File: src/rtl/sram_access_arbiter.sv
// Two-port req/done arbiter in front of one asynchronous 16-bit SRAM.
// Optional build macro SRAM_ARB_FIXED_PRIO_EN: port 0 strict priority.
module sram_access_arbiter #(
  parameter int ADDR_W        = 20,
  parameter int DATA_W        = 16,
  parameter int ACCESS_CYCLES = 2
) (
  input  logic              i_clk,
  input  logic              i_rst_n,
  input  logic              i_req0,
  input  logic              i_we_n0,
  input  logic [ADDR_W-1:0] i_addr0,
  input  logic [DATA_W-1:0] i_wdata0,
  output logic              o_done0,
  output logic [DATA_W-1:0] o_rdata0,
  input  logic              i_req1,
  input  logic              i_we_n1,
  input  logic [ADDR_W-1:0] i_addr1,
  input  logic [DATA_W-1:0] i_wdata1,
  output logic              o_done1,
  output logic [DATA_W-1:0] o_rdata1,
  output logic [ADDR_W-1:0] o_sram_addr,
  output logic              o_sram_ce_n,
  output logic              o_sram_oe_n,
  output logic              o_sram_we_n,
  output logic [DATA_W-1:0] o_sram_wdata,
  output logic              o_sram_wdata_oe,
  input  logic [DATA_W-1:0] i_sram_rdata,
  output logic              o_busy
);

  typedef enum logic [1:0] {
    IDLE,
    ACCESS,
    DONE
  } state_t;

  localparam logic [3:0] CNT_LAST = 4'(ACCESS_CYCLES - 1);
  localparam logic [3:0] WE_LAST  = 4'(ACCESS_CYCLES - 2);

  state_t      state;
  logic [3:0]  cnt;
  logic        sel;
  logic        op_rd;
  logic        pick;
  logic        g_we_n;
  logic [ADDR_W-1:0] g_addr;
  logic [DATA_W-1:0] g_wdata;

`ifndef SRAM_ARB_FIXED_PRIO_EN
  logic        last;
`endif

  // Choose which requester would win a grant this cycle
  always_comb begin
    pick = 1'b0;
`ifdef SRAM_ARB_FIXED_PRIO_EN
    pick = ~i_req0;
`else
    if (i_req0 && i_req1)
      pick = ~last;
    else
      pick = i_req1;
`endif
  end

  // Steer the winning port's request fields
  always_comb begin
    g_we_n  = pick ? i_we_n1  : i_we_n0;
    g_addr  = pick ? i_addr1  : i_addr0;
    g_wdata = pick ? i_wdata1 : i_wdata0;
  end

  // Access sequencer with registered SRAM strobes and port responses
  always_ff @(posedge i_clk or negedge i_rst_n) begin
    if (!i_rst_n) begin
      state           <= IDLE;
      cnt             <= '0;
      sel             <= 1'b0;
      op_rd           <= 1'b1;
`ifndef SRAM_ARB_FIXED_PRIO_EN
      last            <= 1'b1;
`endif
      o_sram_addr     <= '0;
      o_sram_wdata    <= '0;
      o_sram_ce_n     <= 1'b1;
      o_sram_oe_n     <= 1'b1;
      o_sram_we_n     <= 1'b1;
      o_sram_wdata_oe <= 1'b0;
      o_rdata0        <= '0;
      o_rdata1        <= '0;
      o_done0         <= 1'b0;
      o_done1         <= 1'b0;
      o_busy          <= 1'b0;
    end else begin
      o_done0 <= 1'b0;
      o_done1 <= 1'b0;
      unique case (state)
        IDLE: begin
          if (i_req0 || i_req1) begin
            sel             <= pick;
`ifndef SRAM_ARB_FIXED_PRIO_EN
            last            <= pick;
`endif
            op_rd           <= g_we_n;
            o_sram_addr     <= g_addr;
            o_sram_wdata    <= g_wdata;
            o_sram_ce_n     <= 1'b0;
            o_sram_oe_n     <= ~g_we_n;
            o_sram_we_n     <= g_we_n;
            o_sram_wdata_oe <= ~g_we_n;
            o_busy          <= 1'b1;
            cnt             <= '0;
            state           <= ACCESS;
          end
        end
        ACCESS: begin
          if (cnt == CNT_LAST) begin
            o_sram_ce_n     <= 1'b1;
            o_sram_oe_n     <= 1'b1;
            o_sram_we_n     <= 1'b1;
            o_sram_wdata_oe <= 1'b0;
            if (op_rd) begin
              if (sel)
                o_rdata1 <= i_sram_rdata;
              else
                o_rdata0 <= i_sram_rdata;
            end
            o_done0 <= ~sel;
            o_done1 <= sel;
            o_busy  <= 1'b0;
            state   <= DONE;
          end else begin
            cnt <= cnt + 4'd1;
            // Raise we_n one cycle early so addr/data hold past it
            if (cnt == WE_LAST)
              o_sram_we_n <= 1'b1;
          end
        end
        DONE: begin
          state <= IDLE;
        end
        default: begin
          state <= IDLE;
        end
      endcase
    end
  end

endmodule

File: config.mk
export PLATFORM = ihp-sg13g2
export DESIGN_NAME = sram_access_arbiter
export DESIGN_NICKNAME = d
export VERILOG_FILES = /design/src/rtl/sram_access_arbiter.sv
export SDC_FILE = /design/constraint.sdc
export NUM_CORES = 1
export LEC_CHECK = 0
export BUFFER_PORTS_ARGS = -buffer_cell sg13g2_buf_2
export CORE_MARGIN = 17
export CORE_UTILIZATION = 48
export CTS_CLUSTER_SIZE = 4
export DETAILED_ROUTE_END_ITERATION = 8
export PLACE_DENSITY = 0.88
export SYNTH_ARGS = -nofsm -noshare
export SYNTH_HDL_FRONTEND = slang
export SYNTH_SLANG_ARGS = --single-unit
File: constraint.sdc
create_clock -name i_clk -period 1.4 [get_ports i_clk]
set_input_delay 0.42 -clock i_clk [delete_from_list [all_inputs] [get_ports i_clk]]
set_output_delay 0.42 -clock i_clk [all_outputs]
set_load 0.1 [all_outputs]
==> out/results.ini, run 1 <==
[setup_path]
worstPathCellList = nand3b_1 -> nand2b_1 -> nor3_2 -> buf_1 -> mux2_1
crit-reg2reg-launch = cnt[0]
timing_worst_setup_path_type = flip-flop to flip-flop
worst-endpoint-required_ns = 1.61
maximum_cell_stage_delay_along_the_critical_path_ns = 0.24
worst_setup_ep = o_rdata1[10]
worstRegToRegCells = 5
timing.reg2reg.setup_slack_ns = 0.13
worstSetupStartpointType = flip-flop
worst_r2r_endpoint = o_rdata1[10]
startpoint = cnt[0]
critical_path.endpoint_type = flip-flop
largest_fanout_on_the_critical_path = 7
timing.critical_path.arrival_ns = 1.49
crit_slowest_cell = sg13g2_buf_1

[final_layout]
post_route_cells_drive_above_1_share = 0.393
post_layout_nets = 605
insertedDiodeCount = 0
area.growth.synth_to_final_pct = 35.3

[clock_network]
postCtsSetupBuffers = 0
clkTransAtPathRegs_ns = 0.04
cts_made_buffers = 17
clk_root_buffer_cell = sg13g2_buf_4
tritoncts = built
clk_sinks = 84
cts-root-to-sink-buffers = 2
cts_resized = 0
cts.htree.levels = 4
post_cts_hold_buffer_count = 0
worstSkewPairLatency_ns = 0.33

[sta]
fmax_mhz = 786
layout_setup_ws_ns = 0.127
finalHoldViolations = 0
min_period_over_period = 0.909
max-slew-margin-rel = 0.884
timing.setup.tns_ns = 0
rsz0062_at_grt = no
final.min_clock_period_ns = 1.27
final.setup_skew_ns = 0.00273
drv_fanout = 1
setup_viol_count_final = 0
finalMaxSlewViolations = 0
worst-slew-pin-transition_ns = 0.291

[floorplanning]
die_area_um2 = 22000
io_pins = 169
coreArea_um2 = 12500
die_height_um = 148
core.rowCount = 29
tap_cells = 0
die_extent_in_x_um = 148
initial_utilization = 0.504

[synth]
mappedNetlistArea_um2 = 6280
synth_seq_area_share = 0.655
number_of_library_cell_types_mapped_by_synthesis = 22
number_of_standard_cells_after_synthesis = 296
syn_area_per_cell_um2 = 21.2
yosys_synthesis_warning_count = 1
register_bit_count_reported_by_yosys = 84
mappedNetlistNets = 390

[power_and_ir_drop]
leakage_nw = 314
ir_drop_worst_case_vdd_mv = 18.3
power_density_nw_per_um2 = 1490

[routing]
metal3_length_mm = 6.91
routed_wire_length_on_metal4_um = 271
avgViaCountPerCell = 5.81
total_via_count_after_detailed_routing = 3029
drt-total-wl_mm = 14.7
drc = 0
dr.first_iter.drc_count = 154
firstDrtPassIters = 4
metal2_length_mm = 7.45
detail-route-antenna-nets = 0
post_drt_wl_per_cell_um = 28.1

[global_route]
grt_remaining_overflow = 0
grt_util_metal4 = 0
grt_pass1_wl_mm = 22.2
grt_start_max_net_pins = 17
grt_use_metal2 = 0.224
metal3_usage = 0.147
grt_antenna_before_repair = 0
grt-busiest-layer = Metal2
grt_pass1_vias = 3157
gr-usage-all-layers = 0.0904

[run_status]
status = finished with violations
violations = fanout limit

[place]
place_ws_ns = -0.0213
gp_congestion = 0.607
place.port_buffers = 168
sum_of_net_half_perimeters_after_detailed_placement_mm = 11.9

[job]
max_cap_violations = 0

[hold_path]
min-delay-path-class = input pin to flip-flop

==> per-stage QoR <==
stage	hold slack [ns]	utilization	area (um2)	cells	power [W]
after floorplan	0.267	-	6280	296	0.00980
after detailed placement	0.288	0.645	8040	492	0.0112
after global routing	0.263	0.681	8500	521	0.0132
after CTS	0.267	0.681	8500	521	0.0127
final	0.283	0.681	8500	521	0.0127
after global placement	0.279	0.645	8040	492	0.0111
==> Yosys cell counts <==
| library cell | count | area (um2) |
|---|---|---|
| sg13g2_buf_1 | 14 | 102 |
| sg13g2_o21ai_1 | 42 | 381 |
| sg13g2_or2_1 | 1 | 9.07 |
| sg13g2_nor3_2 | 3 | 49.0 |
| sg13g2_mux2_1 | 32 | 581 |
| sg13g2_and3_1 | 1 | 12.7 |
| sg13g2_inv_1 | 43 | 234 |
| sg13g2_dfrbpq_1 | 84 | 4120 |
| sg13g2_xor2_1 | 1 | 14.5 |
| sg13g2_nor3_1 | 1 | 9.07 |
| sg13g2_a22oi_1 | 36 | 391 |
| sg13g2_a21oi_1 | 3 | 27.2 |
| sg13g2_nor2b_1 | 3 | 27.2 |
| sg13g2_nand2b_1 | 5 | 45.4 |
| sg13g2_buf_4 | 1 | 14.5 |
| sg13g2_nor4_1 | 1 | 10.9 |
| sg13g2_nand3b_1 | 2 | 25.4 |
| sg13g2_nand2_1 | 4 | 29.0 |
| sg13g2_a21o_1 | 3 | 38.1 |
| sg13g2_nor2_1 | 5 | 36.3 |
| sg13g2_buf_8 | 2 | 47.2 |
| sg13g2_nand3_1 | 9 | 81.6 |
==> power breakdown <==
group	internal, W	switching [W]
Sequential	0.00481	0.000386
Combinational	0.00137	0.00460
Clock	0.000886	0.000624
==> worst min path at each step <==
stage,to,depth (start not counted),slack (ns),from
floorplan,o_done0,1,0.27,sel
global placement,o_sram_wdata_oe,2,0.28,o_sram_wdata_oe
detailed placement,o_done0,1,0.29,sel
CTS,o_sram_wdata[14],3,0.27,i_wdata1[14]
global route,o_rdata0[4],2,0.26,i_sram_rdata[4]
finish,o_sram_wdata[12],3,0.28,i_wdata1[12]
==> metal layers <==
| layer | vias up | part of all wire |
|---|---|---|
| Metal1 | 1540 | - |
| Metal5 | - | 0.0019 |
| Metal2 | 1419 | 0.51 |
| Metal4 | 4 | 0.018 |
| Metal3 | 66 | 0.47 |
==> layout by cell type (no fill, tap or decap) <==
master | Yosys | final
sg13g2_a21o_1 | 3 | 3
sg13g2_a21oi_1 | 3 | 3
sg13g2_a22oi_1 | 36 | 36
sg13g2_and3_1 | 1 | 1
sg13g2_buf_1 | 14 | 28
sg13g2_buf_2 | 0 | 181
sg13g2_buf_4 | 1 | 3
sg13g2_buf_8 | 2 | 18
sg13g2_dfrbpq_1 | 84 | 84
sg13g2_inv_1 | 43 | 55
sg13g2_mux2_1 | 32 | 32
sg13g2_nand2_1 | 4 | 4
sg13g2_nand2b_1 | 5 | 5
sg13g2_nand3_1 | 9 | 9
sg13g2_nand3b_1 | 2 | 2
sg13g2_nor2_1 | 5 | 5
sg13g2_nor2b_1 | 3 | 3
sg13g2_nor3_1 | 1 | 1
sg13g2_nor3_2 | 3 | 3
sg13g2_nor4_1 | 1 | 1
sg13g2_o21ai_1 | 42 | 42
sg13g2_or2_1 | 1 | 1
sg13g2_xor2_1 | 1 | 1
==> final cells by class <==
cell class              instances  area, um2
clock buffers                  17        392
clock inverters                12       65.3
fillers                       576       3970
inverters                      43        234
multi-input cells             152       1770
flip-flops and latches         84       4120
repair buffers                213       1920
==> worst max-delay path, delay by kind of cell (launching register included) <==
kind          cells  cell delay (ns)
flops             1             0.23
simple gates      3             0.48
buf+inv           1             0.24
mux               1             0.21
==> cells by family after synthesis <==
kind of cell,share of synthesized area
simple gates,0.0534
mux,0.0925
flops,0.655
xor+xnor,0.00231
compound gates,0.133
buf+inv,0.0633
==> sequential cells by signal, summed over array words and instances (netlist names), 2 cells and up <==
register and count:
o_sram_wdata 16, o_rdata0 16, state 2, o_rdata1 16
o_sram_addr 20, cnt 4
Power figures use the tool's default switching activity.
==> inputs of run 2 (changes only) <==
==> config.mk (replaced) <==
export PLATFORM = ihp-sg13g2
export DESIGN_NAME = sram_access_arbiter
export DESIGN_NICKNAME = d
export VERILOG_FILES = /design/src/rtl/sram_access_arbiter.sv
export SDC_FILE = /design/constraint.sdc
export NUM_CORES = 1
export LEC_CHECK = 0
export CAP_MARGIN = 40
export CORE_MARGIN = 17
export CORE_UTILIZATION = 55
export CTS_CLUSTER_SIZE = 4
export DETAILED_ROUTE_END_ITERATION = 8
export DONT_BUFFER_PORTS = 1
export PLACE_DENSITY = 0.84
export SYNTH_ARGS = -nofsm -noshare
export SYNTH_HDL_FRONTEND = slang
export SYNTH_SLANG_ARGS = --single-unit
==> constraint.sdc (replaced) <==
create_clock -name i_clk -period 1.1 [get_ports i_clk]
set_input_delay 0.33 -clock i_clk [delete_from_list [all_inputs] [get_ports i_clk]]
set_output_delay 0.33 -clock i_clk [all_outputs]
set_load 0.1 [all_outputs]
==> run 2 against run 1 <==
Compared with the run above:
- first-iteration DRC count is 8.4% higher
- critical path type unchanged
- the run ends with fanout limit, setup timing unresolved
- clock-buffer cell count unchanged
- largest cell class unchanged
- combinational power rose by 35%
==> out/results.ini, run 2 (same netlist as run 1, synthesis figures left out) <==
[routing]
total_via_count_after_detailed_routing = 2594
avgViaCountPerCell = 6.06
drc = 0
metal2_length_mm = 7.07
post_drt_wl_per_cell_um = 31.3
metal3_length_mm = 6.04
drt-total-wl_mm = 13.4
dr.first_iter.drc_count = 167
routed_wire_length_on_metal4_um = 275
detail-route-antenna-nets = 0
firstDrtPassIters = 4

[sta]
fmax_mhz = 909
max-slew-margin-rel = 0.905
rsz0062_at_grt = yes
final.setup_skew_ns = 0.00220
final.min_clock_period_ns = 1.10
hold_slack_ns = 0.104
worst-slew-pin-transition_ns = 0.237
finalMaxSlewViolations = 0
timing.setup.tns_ns = -0.000477
finalHoldViolations = 0
drv_fanout = 1
setup_viol_count_final = 1
layout_setup_ws_ns = -0.000477
min_period_over_period = 1.00

[setup_path]
critical_path.endpoint_type = flip-flop
largest_fanout_on_the_critical_path = 5
worst-endpoint-required_ns = 1.31
worstSetupStartpointType = flip-flop
timing.critical_path.arrival_ns = 1.31
timing_worst_setup_path_type = flip-flop to flip-flop
startpoint = state[0]
worstRegToRegCells = 6
crit-reg2reg-launch = state[0]

[clock_network]
tritoncts = built
cts.htree.levels = 4
worstSkewPairLatency_ns = 0.33
clk_sinks = 84
clk_root_buffer_cell = sg13g2_buf_4
cts_made_buffers = 17
clkTransAtPathRegs_ns = 0.03
cts-root-to-sink-buffers = 2

[run_status]
status = finished with violations
violations = fanout limit, setup timing

[hold_path]
min-delay-path-class = input pin to asynchronous set/reset pin

[place]
dpl_cell_area_um2 = 7190
placed_cells = 390
gp_congestion = 0.602
sum_of_net_half_perimeters_after_detailed_placement_mm = 10.4
place.port_buffers = 0

[final_layout]
post_route_cells_drive_above_1_share = 0.290
most_common_cell_after_layout_fill_and_taps_aside = sg13g2_dfrbpq_1
area.growth.synth_to_final_pct = 26.5
top_register = o_sram_addr
post_layout_nets = 512
largest_register_ff_count = 20
final_cell_mix = 82 x sg13g2_dfrbpq_1, 55 x sg13g2_inv_1, 55 x sg13g2_buf_2
design_area_um2 = 7950
layoutNonFillerInstCount = 428
insertedDiodeCount = 0
fin_util = 0.731

[power_and_ir_drop]
power.sequential.fraction = 0.395
power_density_nw_per_um2 = 2070
power_switching_w = 0.00710
power_frac_clock = 0.115
ir_drop_worst_case_vdd_mv = 21.7
leakage_nw = 252
logic_gate_share_of_total_power = 0.490
netSwitchingFraction = 0.432
cell_internal_pwr_w = 0.00935

[global_route]
grt_start_max_net_pins = 85
gr-usage-all-layers = 0.0877
grt_antenna_before_repair = 0
grt_pass1_wl_mm = 19.1
grt_remaining_overflow = 0
grt_pass1_vias = 2679

[floorplanning]
die_extent_in_x_um = 141
core.rowCount = 27
initial_utilization = 0.578
coreArea_um2 = 10900
tap_cells = 0
die_area_um2 = 19800
io_pins = 169
die_height_um = 141

[job]
max_cap_violations = 0

## run 2: changes by cell type in the layout (fill, tap and decap cells not counted), sizes merged
cell,change
buf,-93
## run 2: critical path, stage by stage, from the launching register on
cell and delay (ns):
sg13g2_dfrbpq_2 0.22, sg13g2_nand3b_1 0.12, sg13g2_nand2b_2 0.16, sg13g2_nor3_2 0.13, sg13g2_buf_8 0.11, sg13g2_buf_8 0.07, sg13g2_mux2_1 0.17
## run 2: final timing paths
| kind | endpoint | slack [ns] |
|---|---|---|
| worst max register to register | o_rdata1[10] | -0.0005 |
| worst min-delay path | o_sram_wdata[12] | 0.10 |
| max in group asynchronous | o_rdata1[15] | 0.95 |
| worst max-delay path | o_rdata1[10] | -0.0005 |
| min in group i_clk | o_rdata0[4] | 0.13 |
| worst min register to register | o_done0 | 0.30 |
## run 2: metal layers
layer | vias to the layer above | GRT usage | share of wire
Metal5 | - | 0 | 0.00097
Metal4 | 3 | 0 | 0.021
Metal3 | 56 | 0.140 | 0.45
Metal2 | 1189 | 0.220 | 0.53
Metal1 | 1346 | - | -
## run 2: final cells by class
class,count,area [um2]
multi-input cells,152,1790
fillers,423,2930
inverters,43,234
flip-flops and latches,84,4120
clock buffers,17,392
repair buffers,120,1350
clock inverters,12,65.3
## run 2: repair_timing
item / CTS / global route
hold buffers: 0 / 0
endpoints found under the setup margin: 7 / 97
resized for setup: 2 / 40
setup buffers: 0 / 9
gates cloned: 0 / 0
pin swaps: 0 / 2
hold endpoints to repair: 0 / 0
## run 2: stage by stage
step / setup WS [ns] / power, W
3_3_place_gp: -0.0164 / 0.0140
3_5_place_dp: -0.0912 / 0.0142
4_1_cts: 0.000919 / 0.0161
2_1_floorplan: -0.0768 / 0.0125
6_report: -0.000477 / 0.0164
5_1_grt: -0.0457 / 0.0170
## run 2: power by group through the flow
stage | clock [W] | sequential [W] | combinational (W)
finish | 0.00190 | 0.00649 | 0.00806
detailed placement | 0 | 0.00650 | 0.00768
global route | 0.00204 | 0.00658 | 0.00841
floorplan | 0 | 0.0108 | 0.00170
global placement | 0 | 0.00644 | 0.00756
CTS | 0.00193 | 0.00646 | 0.00771
==> inputs of run 3 (changes only) <==
--- a/config.mk
+++ b/config.mk
@@ -6,6 +6,7 @@
 export NUM_CORES = 1
 export LEC_CHECK = 0
 export CAP_MARGIN = 40
+export CORE_ASPECT_RATIO = 1.75
 export CORE_MARGIN = 17
 export CORE_UTILIZATION = 55
 export CTS_CLUSTER_SIZE = 4
==> run 3 against run 2 <==
Compared with the run above:
- largest cell class unchanged
- highest routed layer is now Metal4
- sequential share of layout area fell by 2.6 points
- register-to-register slack is essentially flat
- design area up 5.3%
- the flow finishes with violations (fanout limit)
- critical path depth is 5 lower
- critical endpoint is now o_rdata1[8]
- non-clock buffer count grew 2
==> out/results.ini, run 3 (same netlist as run 1, synthesis figures left out) <==
[clock_network]
cts-root-to-sink-buffers = 2
worstSkewPairLatency_ns = 0.34
post_cts_hold_buffer_count = 0
clk_root_buffer_cell = sg13g2_buf_4
tritoncts = built
clk_sinks = 84
cts_made_buffers = 17
clkTransAtPathRegs_ns = 0.03
cts.htree.levels = 4

[power_and_ir_drop]
cell_internal_pwr_w = 0.00997
power_frac_clock = 0.113
power_density_nw_per_um2 = 2050
power.sequential.fraction = 0.378
netSwitchingFraction = 0.420
report.power.total_w = 0.0172
ir_drop_worst_case_vdd_mv = 43.5
power_switching_w = 0.00722
logic_gate_share_of_total_power = 0.509
leakage_nw = 245

[floorplanning]
coreArea_um2 = 10900
die_area_um2 = 20100
tap_cells = 0
core.rowCount = 36
initial_utilization = 0.576
io_pins = 169
die_extent_in_x_um = 115
die_height_um = 175

[routing]
drc = 0
drt-total-wl_mm = 13.8
total_via_count_after_detailed_routing = 2682
detail-route-antenna-nets = 0
firstDrtPassIters = 4
routed_wire_length_on_metal4_um = 465
dr.first_iter.drc_count = 159
metal2_length_mm = 8.31
post_drt_wl_per_cell_um = 31.9
metal3_length_mm = 5.04
avgViaCountPerCell = 6.19

[final_layout]
area.growth.synth_to_final_pct = 33.2
insertedDiodeCount = 0
most_common_cell_after_layout_fill_and_taps_aside = sg13g2_dfrbpq_1
fin_util = 0.767
post_layout_nets = 514
multi_input_comb_area_um2 = 1790
filler_cell_count = 391
ff_latch_area_um2 = 4120
final_cell_mix = 81 x sg13g2_dfrbpq_1, 70 x sg13g2_buf_4, 55 x sg13g2_inv_1
top_register = o_sram_addr
largest_register_ff_count = 20
layoutNonFillerInstCount = 433
post_route_cells_drive_above_1_share = 0.291

[run_status]
status = finished with violations
violations = fanout limit

[global_route]
grt-busiest-layer = Metal2
metal3_usage = 0.120
grt_util_metal4 = 0.00113
grt_pass1_wl_mm = 20.0
grt_remaining_overflow = 0
grt_start_max_net_pins = 85
grt_pass1_vias = 2687
gr-usage-all-layers = 0.0930
grt_use_metal2 = 0.264
grt_antenna_before_repair = 0

[setup_path]
worstRegToRegCells = 5
worst-endpoint-required_ns = 0.77
largest_fanout_on_the_critical_path = 2
path_delay_family = buffers and inverters
worstSetupStartpointType = flip-flop
cp.buffers_inverters = 1
timing.reg2reg.setup_slack_ns = 0.01
worstPathCellList = buf_2
crit_slowest_cell = sg13g2_buf_2
worst_r2r_endpoint = o_rdata1[1]
timing.critical_path.arrival_ns = 0.76
timing_worst_setup_path_type = flip-flop to output pin
crit-reg2reg-launch = state[1]
maximum_cell_stage_delay_along_the_critical_path_ns = 0.23
critical_path.endpoint_type = output pin

[place]
gp_congestion = 0.576
place.port_buffers = 0
placed_cells = 392
sum_of_net_half_perimeters_after_detailed_placement_mm = 10.6

[sta]
min_period_over_period = 0.988
rsz0062_at_grt = yes
max-slew-margin-rel = 0.906
finalMaxSlewViolations = 0
final.min_clock_period_ns = 1.09
hold_slack_ns = 0.0927
timing.setup.tns_ns = 0
drv_fanout = 1
fmax_mhz = 920
worst-slew-pin-transition_ns = 0.236
setup_viol_count_final = 0
final.setup_skew_ns = 0.00470
finalHoldViolations = 0

[hold_path]
min-delay-path-class = input pin to asynchronous set/reset pin

[job]
max_cap_violations = 0

-- run 3: power groups by stage --
| stage | combinational [W] | sequential (W) | clock, W |
|---|---|---|---|
| 2_1_floorplan | 0.00170 | 0.0108 | 0 |
| 3_5_place_dp | 0.00794 | 0.00648 | 0 |
| 4_1_cts | 0.00804 | 0.00644 | 0.00198 |
| 5_1_grt | 0.00912 | 0.00656 | 0.00212 |
| 3_3_place_gp | 0.00780 | 0.00643 | 0 |
| 6_report | 0.00875 | 0.00649 | 0.00195 |
-- run 3: worst max path at each step --
stage | startpoint | end | cells after the start
after global routing | o_rdata1[8] | o_rdata1[8] | 1
after detailed placement | state[1] | o_sram_addr[12] | 8
final | o_rdata1[8] | o_rdata1[8] | 1
after CTS | state[0] | o_rdata0[11] | 5
after global placement | i_req1 | o_sram_addr[10] | 8
after floorplan | state[1] | o_rdata0[0] | 6
-- run 3: metrics by stage --
stage | setup WS, ns | area [um2]
after floorplan | -0.0768 | 6290
after global placement | -0.0355 | 7310
after detailed placement | -0.116 | 7320
after CTS | -0.0140 | 7860
after global routing | -0.0521 | 8370
final | 0.0128 | 8370
-- run 3: layout make-up --
type / instances / area share
clock inverter: 12 / 0.00780
clock buffer: 20 / 0.0494
multi-input combinational: 152 / 0.214
timing repair buffer: 122 / 0.208
inverter: 43 / 0.0280
sequential: 84 / 0.492
-- run 3: per-layer routing --
| layer | vias up | part of all wire |
|---|---|---|
| Metal1 | 1350 | - |
| Metal2 | 1250 | 0.60 |
| Metal3 | 82 | 0.36 |
| Metal4 | 0 | 0.034 |
| Metal5 | - | 0 |
-- run 3: repair_timing --
action	CTS	global route
setup buffers	1	8
endpoints found under the setup margin	44	117
resized for setup	12	79
pin swaps	1	5
